<file path="config.mk">
export PLATFORM = ihp-sg13g2
export DESIGN_NAME = mem_load_unit
export DESIGN_NICKNAME = d
export VERILOG_FILES = /design/src/rtl/mem_load_pkg.sv /design/src/rtl/load_extract.sv /design/src/rtl/mem_load_unit.sv
export SDC_FILE = /design/constraint.sdc
export NUM_CORES = 1
export LEC_CHECK = 0
export ABC_AREA = 1
export BUFFER_PORTS_ARGS = -buffer_cell sg13g2_buf_1
export CORE_MARGIN = 24
export CORE_UTILIZATION = 52
export CTS_CLUSTER_SIZE = 7
export DETAILED_ROUTE_END_ITERATION = 12
export GPL_TIMING_DRIVEN = 0
export PLACE_DENSITY = 0.8
export REMOVE_ABC_BUFFERS = 1
export SKIP_CTS_REPAIR_TIMING = 1
export SLEW_MARGIN = 25
export SYNTH_ARGS = -nofsm -noshare
export SYNTH_HDL_FRONTEND = slang
export SYNTH_SLANG_ARGS = --single-unit
</file>
<file path="constraint.sdc">
create_clock -name CLK -period 1.2 [get_ports CLK]
set_input_delay 0.06 -clock CLK [delete_from_list [all_inputs] [get_ports CLK]]
set_output_delay 0.06 -clock CLK [all_outputs]
set_load 0.05 [all_outputs]
</file>
<file path="src/rtl/mem_load_pkg.sv">
// rtl/mem_load_pkg.sv - shared encodings for the data-memory load unit
// Purpose: load op encodings, FSM state encoding, error bit indices and the
//          legal-op decode used by mem_load_unit and load_extract.
// Ports:   none (package).
package mem_load_pkg;

    localparam logic [2:0] LD_LB  = 3'b000;
    localparam logic [2:0] LD_LH  = 3'b001;
    localparam logic [2:0] LD_LW  = 3'b011;
    localparam logic [2:0] LD_LBU = 3'b100;
    localparam logic [2:0] LD_LHU = 3'b101;

    localparam int ERR_ILLEGAL = 0;
    localparam int ERR_TIMEOUT = 1;

    typedef enum logic [1:0] {
        S_IDLE  = 2'd0,
        S_ISSUE = 2'd1,
        S_WAIT  = 2'd2,
        S_RESP  = 2'd3
    } ld_state_e;

    function automatic logic is_legal_op(input logic [2:0] op);
        case (op)
            LD_LB, LD_LH, LD_LW, LD_LBU, LD_LHU: is_legal_op = 1'b1;
            default:                             is_legal_op = 1'b0;
        endcase
    endfunction

endpackage

</file>
<file path="src/rtl/load_extract.sv">
// rtl/load_extract.sv - big-endian lane select with sign/zero extension
// Purpose: picks the byte/half lane of a 32-bit memory word (byte 0 = bits 31:24)
//          and extends it according to the load op.
// Ports:   word_i    32-bit memory word
//          op_i      load op encoding
//          addr_lo_i byte address bits [1:0]
//          data_o    extended load result (0 for illegal ops)
module load_extract
    import mem_load_pkg::*;
(
    input  logic [31:0] word_i,
    input  logic [2:0]  op_i,
    input  logic [1:0]  addr_lo_i,
    output logic [31:0] data_o
);

    logic [7:0]  byte_sel;
    logic [15:0] half_sel;

    always_comb begin
        byte_sel = 8'h00;
        case (addr_lo_i)
            2'd0: byte_sel = word_i[31:24];
            2'd1: byte_sel = word_i[23:16];
            2'd2: byte_sel = word_i[15:8];
            2'd3: byte_sel = word_i[7:0];
            default: byte_sel = 8'h00;
        endcase
        // addr[0] plays no part in half selection; misalignment is handled upstream
        half_sel = addr_lo_i[1] ? word_i[15:0] : word_i[31:16];
    end

    always_comb begin
        data_o = 32'h0;
        case (op_i)
            LD_LB:   data_o = {{24{byte_sel[7]}}, byte_sel};
            LD_LBU:  data_o = {24'h0, byte_sel};
            LD_LH:   data_o = {{16{half_sel[15]}}, half_sel};
            LD_LHU:  data_o = {16'h0, half_sel};
            LD_LW:   data_o = word_i;
            default: data_o = 32'h0;
        endcase
    end

endmodule

</file>
<file path="src/rtl/mem_load_unit.sv">
// rtl/mem_load_unit.sv - MIPS32 data-memory load unit (LB/LBU/LH/LHU/LW)
// Purpose: accepts one load at a time, issues a word-aligned read, waits for the
//          variable-latency return (with timeout) and returns the extended result.
// Config:  MEM_LOAD_ALIGN_CHECK_EN - when defined, misaligned LH/LHU/LW are rejected
//          as illegal without a memory access.
// Ports:   CLK, reset (async active-low)
//          req_valid/req_ready/req_op/req_addr/req_rd  - load request handshake
//          mem_re/mem_addr/mem_rdata/mem_rvalid         - data memory read port
//          rsp_valid/rsp_data/rsp_rd/error              - result pulse and held fields
module mem_load_unit
    import mem_load_pkg::*;
#(
    parameter int DATA_W  = 32,
    parameter int ADDR_W  = 32,
    parameter int TIMEOUT = 16
) (
    input  logic              CLK,
    input  logic              reset,
    input  logic              req_valid,
    output logic              req_ready,
    input  logic [2:0]        req_op,
    input  logic [ADDR_W-1:0] req_addr,
    input  logic [4:0]        req_rd,
    output logic              mem_re,
    output logic [ADDR_W-1:0] mem_addr,
    input  logic [DATA_W-1:0] mem_rdata,
    input  logic              mem_rvalid,
    output logic              rsp_valid,
    output logic [31:0]       rsp_data,
    output logic [4:0]        rsp_rd,
    output logic [1:0]        error
);

    localparam int TMR_W = (TIMEOUT > 2) ? $clog2(TIMEOUT) : 1;
    localparam logic [TMR_W-1:0] TMR_LAST = TMR_W'(TIMEOUT - 1);

    ld_state_e         state_q,    state_d;
    logic [2:0]        op_q,       op_d;
    logic [1:0]        addr_lo_q,  addr_lo_d;
    logic [4:0]        rd_q,       rd_d;
    logic [ADDR_W-1:0] mem_addr_q, mem_addr_d;
    logic [TMR_W-1:0]  timer_q,    timer_d;
    logic [31:0]       rsp_data_q, rsp_data_d;
    logic [4:0]        rsp_rd_q,   rsp_rd_d;
    logic [1:0]        error_q,    error_d;

    logic [31:0] ext_data;
    logic        req_bad;
    logic        misaligned;

    load_extract u_extract (
        .word_i    (mem_rdata),
        .op_i      (op_q),
        .addr_lo_i (addr_lo_q),
        .data_o    (ext_data)
    );

`ifdef MEM_LOAD_ALIGN_CHECK_EN
    always_comb begin
        misaligned = 1'b0;
        if ((req_op == LD_LH || req_op == LD_LHU) && req_addr[0])
            misaligned = 1'b1;
        if (req_op == LD_LW && req_addr[1:0] != 2'b00)
            misaligned = 1'b1;
    end
`else
    assign misaligned = 1'b0;
`endif

    assign req_bad = !is_legal_op(req_op) || misaligned;

    always_comb begin
        state_d    = state_q;
        op_d       = op_q;
        addr_lo_d  = addr_lo_q;
        rd_d       = rd_q;
        mem_addr_d = mem_addr_q;
        timer_d    = timer_q;
        rsp_data_d = rsp_data_q;
        rsp_rd_d   = rsp_rd_q;
        error_d    = error_q;

        case (state_q)
            S_IDLE: begin
                if (req_valid) begin
                    op_d      = req_op;
                    addr_lo_d = req_addr[1:0];
                    rd_d      = req_rd;
                    timer_d   = '0;
                    if (req_bad) begin
                        // rejected requests answer straight away, memory untouched
                        state_d              = S_RESP;
                        rsp_data_d           = 32'h0;
                        rsp_rd_d             = req_rd;
                        error_d              = 2'b00;
                        error_d[ERR_ILLEGAL] = 1'b1;
                    end else begin
                        state_d    = S_ISSUE;
                        mem_addr_d = {req_addr[ADDR_W-1:2], 2'b00};
                    end
                end
            end
            S_ISSUE: begin
                state_d = S_WAIT;
                timer_d = '0;
            end
            S_WAIT: begin
                // data arriving on the last timer cycle still wins over the timeout
                if (mem_rvalid) begin
                    state_d    = S_RESP;
                    rsp_data_d = ext_data;
                    rsp_rd_d   = rd_q;
                    error_d    = 2'b00;
                end else if (timer_q == TMR_LAST) begin
                    state_d              = S_RESP;
                    rsp_data_d           = 32'h0;
                    rsp_rd_d             = rd_q;
                    error_d              = 2'b00;
                    error_d[ERR_TIMEOUT] = 1'b1;
                end else begin
                    timer_d = timer_q + 1'b1;
                end
            end
            S_RESP: begin
                state_d = S_IDLE;
                timer_d = '0;
            end
            default: state_d = S_IDLE;
        endcase
    end

    always_ff @(posedge CLK or negedge reset) begin
        if (!reset) begin
            state_q    <= S_IDLE;
            op_q       <= 3'b000;
            addr_lo_q  <= 2'b00;
            rd_q       <= 5'd0;
            mem_addr_q <= '0;
            timer_q    <= '0;
            rsp_data_q <= 32'h0;
            rsp_rd_q   <= 5'd0;
            error_q    <= 2'b00;
        end else begin
            state_q    <= state_d;
            op_q       <= op_d;
            addr_lo_q  <= addr_lo_d;
            rd_q       <= rd_d;
            mem_addr_q <= mem_addr_d;
            timer_q    <= timer_d;
            rsp_data_q <= rsp_data_d;
            rsp_rd_q   <= rsp_rd_d;
            error_q    <= error_d;
        end
    end

    assign req_ready = (state_q == S_IDLE);
    assign mem_re    = (state_q == S_ISSUE);
    assign rsp_valid = (state_q == S_RESP);
    assign mem_addr  = mem_addr_q;
    assign rsp_data  = rsp_data_q;
    assign rsp_rd    = rsp_rd_q;
    assign error     = error_q;

endmodule

</file>
==> results of run 1 <==
## report_power, final
| group | internal, uW | total (uW) | switching (uW) |
|---|---|---|---|
| logic | 2170 | 5910 | 3730 |
| clock network | 1030 | 1790 | 756 |
| registers | 5440 | 5880 | 440 |
## cell usage after synthesis (4+ instances only)
library cell	number	area (sq um)
sg13g2_nand3_1	32	290.3
sg13g2_inv_2	5	36.29
sg13g2_mux2_1	30	544.3
sg13g2_buf_2	5	45.36
sg13g2_inv_1	17	92.53
sg13g2_nand2_1	136	987.0
sg13g2_a21oi_1	11	99.79
sg13g2_buf_1	11	79.83
sg13g2_o21ai_1	18	163.3
sg13g2_nand2b_1	7	63.50
sg13g2_nor2_2	4	43.55
sg13g2_a22oi_1	17	184.4
sg13g2_buf_16	4	181.4
sg13g2_nand2_2	34	370.1
sg13g2_dfrbpq_1	85	4164
sg13g2_nor2_1	13	94.35
## cell families (layout without fill, tap and decap cells)
group                  Yosys count  count (layout)  share of synthesized area, %
AOI/OAI and AO/OA               47              47                         6.058
buffers and inverters           46             315                         6.616
DFF                             85              85                         54.82
muxes                           30              30                         7.166
other                            1               2                       0.09554
and+or+nand+nor                233             233                         25.25
## area by class of cell
class	count	area share (%)
Sequential cell	85	40.05
Multi-Input combinational cell	310	28.70
Timing Repair Buffer	265	25.53
Clock buffer	17	3.764
Inverter	22	1.237
Clock inverter	11	0.5751
Tie cell	2	0.1394
## how the worst max path moves through the flow
| stage | startpoint | endpoint | cells after the start |
|---|---|---|---|
| floorplan | state_q[0] | error[0] | 7 |
| global placement | state_q[0] | error[0] | 7 |
| detailed placement | state_q[0] | rsp_data[10] | 13 |
| CTS | state_q[0] | rsp_data[1] | 13 |
| global route | state_q[0] | error[1] | 14 |
| finish | state_q[0] | error[1] | 14 |
## routing by layer
layer	part of all wire [%]	wire length, um
Metal2	55	11360
Metal3	36	7405
Metal4	8.4	1721
Metal5	0.12	25
## registers in the layout (all words and copies together), names as in the netlist
signal,flops
op_q,3
rsp_data,32
addr_lo_q,2
mem_addr,30
rsp_rd,5
timer_q,4
rd_q,5
state_q,2
error,2
## per-stage QoR
stage	power [uW]	std cells	area (sq um)	hold slack (ns)	TNS, ns
6_report	13570	712	10410	-0.0003159	-0.1901
5_1_grt	14260	712	10410	0.001694	-2.424
4_1_cts	12520	638	9068	-0.1278	-28.06
3_5_place_dp	10720	610	8617	0.2283	-27.15
3_3_place_gp	11230	566	8297	0.2238	-182.31
2_1_floorplan	9688	419	7230	0.1570	-61.84
## critical path: stages (launching register included)
cell and delay (ns):
sg13g2_dfrbpq_2 0.20, sg13g2_inv_2 0.04, sg13g2_nand2_2 0.06, sg13g2_buf_8 0.09, sg13g2_nor2_2 0.06, sg13g2_buf_1 0.08
sg13g2_buf_1 0.06, sg13g2_buf_1 0.07, sg13g2_buf_1 0.07, sg13g2_buf_1 0.07, sg13g2_buf_1 0.07, sg13g2_buf_1 0.06
sg13g2_buf_1 0.06, sg13g2_nor2_1 0.04, sg13g2_a21oi_1 0.08
==> impl_table.tex, run 1 <==
\begin{tabular}{lr}
\hline
Metric & Value \\
\hline
\multicolumn{2}{l}{\textbf{Outcome}} \\
Violations in the final reports & negative hold slack, max-fanout violations, negative setup slack \\
Status & finished with violations \\
\multicolumn{2}{l}{\textbf{STA}} \\
Max-Slew Margin vs Limit & 86.77\% \\
Final period util & 103.2\% \\
Worst setup margin & -0.03824 ns \\
Transition time at the pin with the least slew margin & 0.3318 ns \\
Number of hold violations in the final report & 1 \\
Minimum clock period & 1.238 ns \\
Max-fanout violation count & 1 \\
Worst slack on hold paths & -0.0003159 ns \\
Unrepaired setup endpoints after global routing & yes \\
Maximum achievable frequency & 0.8076 GHz \\
Worst clock skew on the final layout & 0.002983 ns \\
Final setup violation count & 13 \\
Number of max-slew violations in the final report & 0 \\
\multicolumn{2}{l}{\textbf{Floorplan}} \\
Initial core utilization & 53.81\% \\
Tap Count & 0 \\
CORE AREA & 14120 sq um \\
Die Span X & 168.9 um \\
Die ar. & 28520 sq um \\
Vert. Die Dim & 168.9 um \\
Number of ports placed on the die boundary & 150 \\
Number of rows created at floorplan & 31 \\
\multicolumn{2}{l}{\textbf{Drt}} \\
DRC violation count after routing & 0 \\
Wirelength per Cell & 28.80 um \\
Remaining number of nets flagged by the antenna check after routing & 0 \\
Detailed-router iteration count before antenna repair & 5 \\
Via total after detailed routing & 4130 \\
DR vias/cell & 5.801 \\
Initial drt markers & 343 \\
Total wire length & 20.51 mm \\
\multicolumn{2}{l}{\textbf{Global routing}} \\
Number of antenna violations at the first check in global routing & 0 \\
Overflow after GRT & 0 \\
Total track usage & 8.611\% \\
GR Metal2 Demand/Resource & 22.90\% \\
Most used routing layer & Metal2 \\
First-pass GRT wire length & 27.16 mm \\
Vias in the first global route & 3837 \\
Metal3 GRT Util & 12.04\% \\
Global routing usage on Metal4 & 0.8509\% \\
Maximum number of pins on one net before global-route repair & 17 \\
\multicolumn{2}{l}{\textbf{Worst setup path}} \\
Register-to-Register Path Depth & 14 \\
Maximum fanout along the worst path & 4 \\
Startpoint Class & register \\
Arr. time, crit path & 1.44 ns \\
Worst Path Required & 1.40 ns \\
RR Startpoint & state\_q[0] \\
Critical path endpoint category & register \\
Reg2reg setup slack & -0.04 ns \\
Reg2Reg Capture Point & error[1] \\
Classification of the worst setup path & reg -> reg \\
\multicolumn{2}{l}{\textbf{Clock network}} \\
Buffers from clock root to sink, at most & 2 \\
Later-pin clock latency in the skew report & 0.33 ns \\
CTS Sinks & 85 \\
Number of buffers created by CTS & 17 \\
CTS tree & done \\
Register clock-pin slew on the reported worst setup and hold paths & 0.04 ns \\
Root buffer cell & sg13g2\_buf\_4 \\
Deepest level of the CTS H-tree & 4 \\
\multicolumn{2}{l}{\textbf{Synthesis}} \\
Distinct cell type count after synthesis & 25 \\
Post-Synthesis Mean Instance Area & 17.19 sq um \\
Proportion of synthesized chip area in sequential cells & 54.82\% \\
Number of flip-flops and latches in the synthesized netlist & 85 \\
Netlist Area Pre-Place & 7597 sq um \\
Synth warnings & 1 \\
Synthesized netlist cell count & 442 \\
Primary FF master, synth & sg13g2\_dfrbpq\_1 \\
\multicolumn{2}{l}{\textbf{Placement}} \\
HPWL after detailed placement & 14.96 mm \\
Post-place setup slack & -0.8332 ns \\
Number of I/O port buffers & 147 \\
Placer Congestion & 0.5260 \\
\multicolumn{2}{l}{\textbf{Finish}} \\
Share of post-route cells with drive strength above 1 & 15.31\% \\
Fraction of the core area covered by cells at the end of the flow & 73.74\% \\
Commonest non-fill, non-tap cells in the layout & 195 x sg13g2\_buf\_1, 123 x sg13g2\_nand2\_1, 82 x sg13g2\_dfrbpq\_1, 47 x sg13g2\_nand2\_2, 42 x sg13g2\_dlygate4sd3\_1 \\
Most common library cell in the layout ignoring fill and taps & sg13g2\_buf\_1 \\
Multi-input gate area & 2988 sq um \\
Final \#Nets & 779 \\
Layout filler cell count & 621 \\
Area growth syn-to-layout & 37.04\% \\
ANT cells & 0 \\
Register area & 4169 sq um \\
\multicolumn{2}{l}{\textbf{Power and ir drop}} \\
PD cells & 1304 nW/um\^{}2 \\
Reported leakage power & 0.3162 uW \\
Maximum ir drop on the vdd rail & 0.02760 V \\
\multicolumn{2}{l}{\textbf{Worst hold path}} \\
Hold-critical path endpoint & rsp\_data[5] \\
Startpoint of the tightest hold check path & mem\_rdata[5] \\
Hold path depth & 5 \\
Hold WC Path Type & in -> reg \\
\multicolumn{2}{l}{\textbf{Job}} \\
Max-cap violations & 0 \\
\hline
\end{tabular}
No activity file was read; power rests on OpenSTA's default activity.
==> run 2, diff against run 1 <==
Settings changed: CORE_ASPECT_RATIO set to 0.5.
==> run 2 against run 1 <==
Against the previous run:
- the flow finishes with violations (max-fanout violations, negative setup slack)
- register-to-register slack better by 0.03 ns
- sequential cell count stayed put
- clock skew is 0.0022 ns higher
- sequential power hardly changed
- fmax is 2.6% higher
- critical path depth is 3 lower
- clock power is 64% higher
- hold slack better by 0.027 ns
- sequential share of layout area is 0.74 points lower
- count of clock-buffer cells in the layout stayed put
- routed wire length is 1.4% higher
- final cell count is 1.5% lower
- largest power group is now sequential cells
- highest routed layer unchanged
==> impl_table.tex, run 2 (same netlist as run 1, synthesis figures left out) <==
\begin{tabular}{lr}
\hline
Metric & Value \\
\hline
\multicolumn{2}{l}{\textbf{Finish}} \\
Share of post-route cells with drive strength above 1 & 13.84\% \\
Register area & 4169 sq um \\
Final \#Nets & 768 \\
Layout filler cell count & 506 \\
Most common library cell in the layout ignoring fill and taps & sg13g2\_buf\_1 \\
Multi-input gate area & 2939 sq um \\
Non-Filler Instances & 701 \\
Final design area excluding fillers & 10610 sq um \\
Commonest non-fill, non-tap cells in the layout & 186 x sg13g2\_buf\_1, 134 x sg13g2\_nand2\_1, 82 x sg13g2\_dfrbpq\_1, 40 x sg13g2\_dlygate4sd3\_1, 36 x sg13g2\_nand2\_2 \\
ANT cells & 0 \\
Max FFs per register & 32 \\
Area growth syn-to-layout & 39.62\% \\
\multicolumn{2}{l}{\textbf{STA}} \\
Maximum achievable frequency & 0.8287 GHz \\
Final period util & 100.6\% \\
Number of hold violations in the final report & 0 \\
Worst slack on hold paths & 0.02718 ns \\
Worst clock skew on the final layout & 0.005142 ns \\
Transition time at the pin with the least slew margin & 0.3579 ns \\
Unrepaired setup endpoints after global routing & yes \\
Minimum clock period & 1.207 ns \\
Number of max-slew violations in the final report & 0 \\
Worst setup margin & -0.006642 ns \\
Max-Slew Margin vs Limit & 85.73\% \\
Max-fanout violation count & 1 \\
Final-layout setup total negative slack & -0.01361 ns \\
Final setup violation count & 5 \\
\multicolumn{2}{l}{\textbf{Floorplan}} \\
CORE AREA & 13560 sq um \\
Initial core utilization & 56.01\% \\
Vert. Die Dim & 133.5 um \\
Number of ports placed on the die boundary & 150 \\
Die Span X & 218.9 um \\
Number of rows created at floorplan & 21 \\
Die ar. & 29220 sq um \\
Tap Count & 0 \\
\multicolumn{2}{l}{\textbf{Power and ir drop}} \\
Maximum ir drop on the vdd rail & 0.02457 V \\
Part of the total power dissipated in the clock network & 20.2\% \\
Reported leakage power & 0.2870 uW \\
Reported net switching power & 5068 uW \\
Proportion of power drawn by flip-flops and latches & 40.5\% \\
Pwr Total & 14570 uW \\
Cell-internal power & 9501 uW \\
Sw frac & 34.79\% \\
PD cells & 1374 nW/um\^{}2 \\
Comb power frac & 39.3\% \\
\multicolumn{2}{l}{\textbf{Drt}} \\
DR vias/cell & 5.853 \\
Wirelength per Cell & 29.67 um \\
Via total after detailed routing & 4103 \\
Initial drt markers & 290 \\
Total wire length & 20.80 mm \\
Remaining number of nets flagged by the antenna check after routing & 0 \\
DRC violation count after routing & 0 \\
Detailed-router iteration count before antenna repair & 4 \\
\multicolumn{2}{l}{\textbf{Global routing}} \\
Total track usage & 8.244\% \\
Maximum number of pins on one net before global-route repair & 17 \\
Number of antenna violations at the first check in global routing & 0 \\
Overflow after GRT & 0 \\
First-pass GRT wire length & 26.91 mm \\
Vias in the first global route & 3696 \\
\multicolumn{2}{l}{\textbf{Placement}} \\
Placer Congestion & 0.5675 \\
Placed standard-cell area & 8624 sq um \\
Number of I/O port buffers & 147 \\
HPWL after detailed placement & 14.84 mm \\
Placed cells & 611 \\
\multicolumn{2}{l}{\textbf{Worst setup path}} \\
Critical path, cell by cell & inv\_4, nand2\_2, nor2\_2, nor2b\_2, inv\_1, nand3\_1, buf\_4, buf\_8, buf\_16, nand2\_2, o21ai\_1 \\
Reg2reg setup slack & -0.007 ns \\
Last element of the critical path & rsp\_rd[0] \\
Slowest stage cell, crit path & sg13g2\_dfrbpq\_2 \\
Critical path's largest stage delay & 0.22 ns \\
Classification of the worst setup path & reg -> reg \\
Critical path endpoint category & register \\
Arr. time, crit path & 1.36 ns \\
Worst Path Required & 1.35 ns \\
Register-to-Register Path Depth & 11 \\
Maximum fanout along the worst path & 8 \\
RR Startpoint & state\_q[0] \\
Startpoint Class & register \\
Crit path from & state\_q[0] \\
Library cell appearing most often on the critical path & sg13g2\_nand2\_2 \\
Reg2Reg Capture Point & rsp\_rd[0] \\
\multicolumn{2}{l}{\textbf{Worst hold path}} \\
Hold path depth & 5 \\
Hold WC Path Type & in -> reg \\
\multicolumn{2}{l}{\textbf{Clock network}} \\
CTS Sinks & 85 \\
CTS tree & done \\
Buffers from clock root to sink, at most & 2 \\
Number of buffers created by CTS & 17 \\
Register clock-pin slew on the reported worst setup and hold paths & 0.03 ns \\
Deepest level of the CTS H-tree & 4 \\
Later-pin clock latency in the skew report & 0.29 ns \\
Root buffer cell & sg13g2\_buf\_8 \\
\multicolumn{2}{l}{\textbf{Outcome}} \\
Violations in the final reports & max-fanout violations, negative setup slack \\
Status & finished with violations \\
\multicolumn{2}{l}{\textbf{Job}} \\
Max-cap violations & 0 \\
\hline
\end{tabular}
## run 2: area by class of cell
cell class	instances	share of cell area [%]
Sequential cell	85	39.31
Multi-Input combinational cell	310	27.71
Timing Repair Buffer	254	23.97
Clock buffer	17	7.065
Inverter	22	1.249
Clock inverter	11	0.5645
Tie cell	2	0.1368
## run 2: per-layer routing
metal / wire (um) / track usage [%] / vias up
Metal1: - / - / 2014
Metal2: 11190 / 21.41 / 1918
Metal3: 8458 / 12.55 / 169
Metal4: 1139 / 0.1073 / 2
Metal5: 6 / 0 / -
## run 2: stage by stage
| stage | setup slack [ns] | util (%) |
|---|---|---|
| 6_report | -0.006642 | 78.20 |
| 5_1_grt | -0.1022 | 78.20 |
| 4_1_cts | -0.5531 | 69.54 |
| 3_5_place_dp | -0.5301 | 63.58 |
| 3_3_place_gp | -1.785 | 61.17 |
| 2_1_floorplan | -1.131 | - |
## run 2: critical path: cells and delay by family, from the launching register on
| family | cells | cell delay [ns] |
|---|---|---|
| buffers and inverters | 5 | 0.37 |
| and+or+nand+nor | 5 | 0.42 |
| AOI/OAI and AO/OA | 1 | 0.05 |
| DFF | 1 | 0.22 |
## run 2: how the worst min path moves through the flow
stage | start | to | slack [ns]
3_5_place_dp | req_addr[1] | addr_lo_q[1] | 0.23
5_1_grt | mem_rdata[4] | rsp_data[4] | 0.03
6_report | mem_rdata[4] | rsp_data[4] | 0.03
3_3_place_gp | req_addr[1] | addr_lo_q[1] | 0.22
4_1_cts | req_addr[1] | addr_lo_q[1] | -0.07
2_1_floorplan | reset | addr_lo_q[0] | 0.16
## run 2: power groups by stage
stage | logic [uW] | clock network, uW | registers [uW]
2_1_floorplan | 1980 | 0 | 7710
3_3_place_gp | 5020 | 0 | 6180
3_5_place_dp | 4810 | 0 | 5870
4_1_cts | 4860 | 2970 | 5840
5_1_grt | 6150 | 3100 | 5970
6_report | 5730 | 2940 | 5900
==> run 3, diff against run 2 <==
Settings changed: SETUP_SLACK_MARGIN set to 0.3, SYNTH_HIERARCHICAL set to 1.
==> run 3 against run 2 <==
Against the previous run:
- the flow finishes with violations (max-fanout violations)
- design area up 7.9%
- fmax up 4.2%
- non-clock buffer count up 35
- total power up 8.2%
- synthesized area up 1.1%
- via count up 10%
- clock skew up 0.00091 ns
- clock power about the same
- sequential power up 4.2%
- sequential share of layout area down 2.8 points
- setup slack better by 0.048 ns
- combinational power up 16%
- highest routed layer unchanged
==> impl_table.tex, run 3 <==
\begin{tabular}{lr}
\hline
Metric & Value \\
\hline
\multicolumn{2}{l}{\textbf{Outcome}} \\
Status & finished with violations \\
Violations in the final reports & max-fanout violations \\
\multicolumn{2}{l}{\textbf{Synthesis}} \\
Synthesized netlist cell count & 468 \\
Distinct cell type count after synthesis & 23 \\
Proportion of synthesized chip area in sequential cells & 54.24\% \\
Most frequent cells after synthesis & 160 x sg13g2\_nand2\_1, 85 x sg13g2\_dfrbpq\_1, 35 x sg13g2\_nand3\_1 \\
Largest area contributor in the netlist & sg13g2\_dfrbpq\_1 \\
Post-Synthesis Mean Instance Area & 16.40 sq um \\
Most repeated cell in the gate-level netlist after synthesis & sg13g2\_nand2\_1 \\
Netlist Area Pre-Place & 7677 sq um \\
Top cell type's share of synthesized area & 54.24\% \\
Number of flip-flops and latches in the synthesized netlist & 85 \\
Synth warnings & 4 \\
Top area cells in the synthesized netlist & sg13g2\_dfrbpq\_1 54\%, sg13g2\_nand2\_1 15\%, sg13g2\_mux2\_1 8.0\%, sg13g2\_nand3\_1 4.1\%, sg13g2\_o21ai\_1 2.8\% \\
Primary FF master, synth & sg13g2\_dfrbpq\_1 \\
\multicolumn{2}{l}{\textbf{Floorplan}} \\
Die Span X & 219.8 um \\
Tap Count & 0 \\
Number of rows created at floorplan & 22 \\
Initial core utilization & 53.87\% \\
Number of ports placed on the die boundary & 150 \\
Vert. Die Dim & 133.9 um \\
Die ar. & 29440 sq um \\
CORE AREA & 14250 sq um \\
\multicolumn{2}{l}{\textbf{Drt}} \\
Total wire length & 22.14 mm \\
Initial drt markers & 332 \\
Detailed-router iteration count before antenna repair & 4 \\
Via total after detailed routing & 4519 \\
DRC violation count after routing & 0 \\
Remaining number of nets flagged by the antenna check after routing & 0 \\
DR vias/cell & 5.915 \\
Wirelength per Cell & 28.98 um \\
\multicolumn{2}{l}{\textbf{STA}} \\
Max-Slew Margin vs Limit & 89.74\% \\
Number of max-slew violations in the final report & 0 \\
Number of hold violations in the final report & 0 \\
Worst clock skew on the final layout & 0.006057 ns \\
Unrepaired setup endpoints after global routing & yes \\
Worst slack on hold paths & 0.03642 ns \\
Worst setup margin & 0.04184 ns \\
Final setup violation count & 0 \\
Max-fanout violation count & 1 \\
Transition time at the pin with the least slew margin & 0.2571 ns \\
Minimum clock period & 1.158 ns \\
Maximum achievable frequency & 0.8634 GHz \\
Final period util & 96.51\% \\
Final-layout setup total negative slack & 0 ns \\
\multicolumn{2}{l}{\textbf{Clock network}} \\
Later-pin clock latency in the skew report & 0.30 ns \\
Buffers from clock root to sink, at most & 2 \\
Number of buffers created by CTS & 17 \\
CTS tree & done \\
Register clock-pin slew on the reported worst setup and hold paths & 0.03 ns \\
CTS Sinks & 85 \\
Deepest level of the CTS H-tree & 4 \\
Root buffer cell & sg13g2\_buf\_8 \\
\multicolumn{2}{l}{\textbf{Global routing}} \\
Vias in the first global route & 3821 \\
First-pass GRT wire length & 27.11 mm \\
Overflow after GRT & 0 \\
Maximum number of pins on one net before global-route repair & 17 \\
Total track usage & 8.242\% \\
Number of antenna violations at the first check in global routing & 0 \\
\multicolumn{2}{l}{\textbf{Placement}} \\
Number of I/O port buffers & 147 \\
HPWL after detailed placement & 14.91 mm \\
Post-place setup slack & -0.6568 ns \\
Placer Congestion & 0.5729 \\
\multicolumn{2}{l}{\textbf{Worst setup path}} \\
Register-to-Register Path Depth & 8 \\
Startpoint Class & register \\
Arr. time, crit path & 1.33 ns \\
Critical path endpoint category & register \\
Classification of the worst setup path & reg -> reg \\
Worst Path Required & 1.37 ns \\
Maximum fanout along the worst path & 8 \\
\multicolumn{2}{l}{\textbf{Power and ir drop}} \\
Reported leakage power & 0.2942 uW \\
Maximum ir drop on the vdd rail & 0.03907 V \\
PD cells & 1377 nW/um\^{}2 \\
Pwr Total & 15760 uW \\
\multicolumn{2}{l}{\textbf{Finish}} \\
Final \#Nets & 831 \\
Commonest non-fill, non-tap cells in the layout & 207 x sg13g2\_buf\_1, 138 x sg13g2\_nand2\_1, 79 x sg13g2\_dfrbpq\_1, 40 x sg13g2\_dlygate4sd3\_1, 39 x sg13g2\_nand2\_2 \\
Share of post-route cells with drive strength above 1 & 15.84\% \\
ANT cells & 0 \\
Most common library cell in the layout ignoring fill and taps & sg13g2\_buf\_1 \\
Area growth syn-to-layout & 49.11\% \\
Max FFs per register & 32 \\
\multicolumn{2}{l}{\textbf{Worst hold path}} \\
Hold path depth & 5 \\
Hold WC Path Type & in -> reg \\
\multicolumn{2}{l}{\textbf{Job}} \\
Max-cap violations & 0 \\
\hline
\end{tabular}
run 3: cells by family (layout without fill, tap and decap cells):
| logic type | Yosys count | in the layout | share of synthesized area [%] |
|---|---|---|---|
| compound gates | 44 | 44 | 5.528 |
| buf+inv | 53 | 348 | 5.578 |
| flops | 85 | 85 | 54.24 |
| mux | 34 | 34 | 8.036 |
| other cells | 1 | 2 | 0.09454 |
| simple gates | 251 | 251 | 26.52 |
run 3: worst max-delay path, cell delays in order, from the launching register on:
cell and delay [ns]:
sg13g2_dfrbpq_2 0.21, sg13g2_nor3_2 0.16, sg13g2_buf_8 0.12, sg13g2_nand2_2 0.06
sg13g2_buf_8 0.11, sg13g2_buf_16 0.08, sg13g2_buf_16 0.07, sg13g2_buf_16 0.08
sg13g2_mux2_1 0.15
run 3: where the power goes:
part	total, uW	internal [uW]	switching (uW)
clock network	2950	2020	925
registers	6150	5660	486
logic	6660	2470	4190
run 3: path summary, 6_finish.rpt:
check / start / endpoint / slack [ns]
hold reg to reg: rsp_rd[4] / rsp_rd[4] / 0.28
setup reg to reg: state_q[1] / mem_addr[13] / 0.04
hold / removal: mem_rdata[5] / rsp_data[5] / 0.04
min in group asynchronous: reset / mem_addr[29] / 0.23
max in group asynchronous: reset / mem_addr[25] / 0.42
setup / recovery: state_q[1] / mem_addr[13] / 0.04
run 3: through the flow:
stage / utilization (%) / instance area (sq um) / std cells
2_1_floorplan: - / 7426 / 447
3_3_place_gp: 59.60 / 8493 / 594
3_5_place_dp: 62.04 / 8842 / 642
4_1_cts: 67.72 / 9651 / 670
5_1_grt: 80.33 / 11450 / 764
6_report: 80.33 / 11450 / 764
run 3: per-layer routing:
metal / global-route usage, % / share of wire (%) / wire (um)
Metal5: 0 / 0.0045 / 1
Metal4: 0.2145 / 8.2 / 1817
Metal3: 12.08 / 38 / 8353
Metal2: 21.91 / 54 / 11970
run 3: area by class of cell:
cell class                      count  area (sq um)
Sequential cell                    85          4175
Clock inverter                     11         59.88
Clock buffer                       17         749.3
Inverter                           31         188.7
Timing Repair Buffer              289          3084
Tie cell                            2         14.52
Fill cell                         504          2803
Multi-Input combinational cell    329          3175
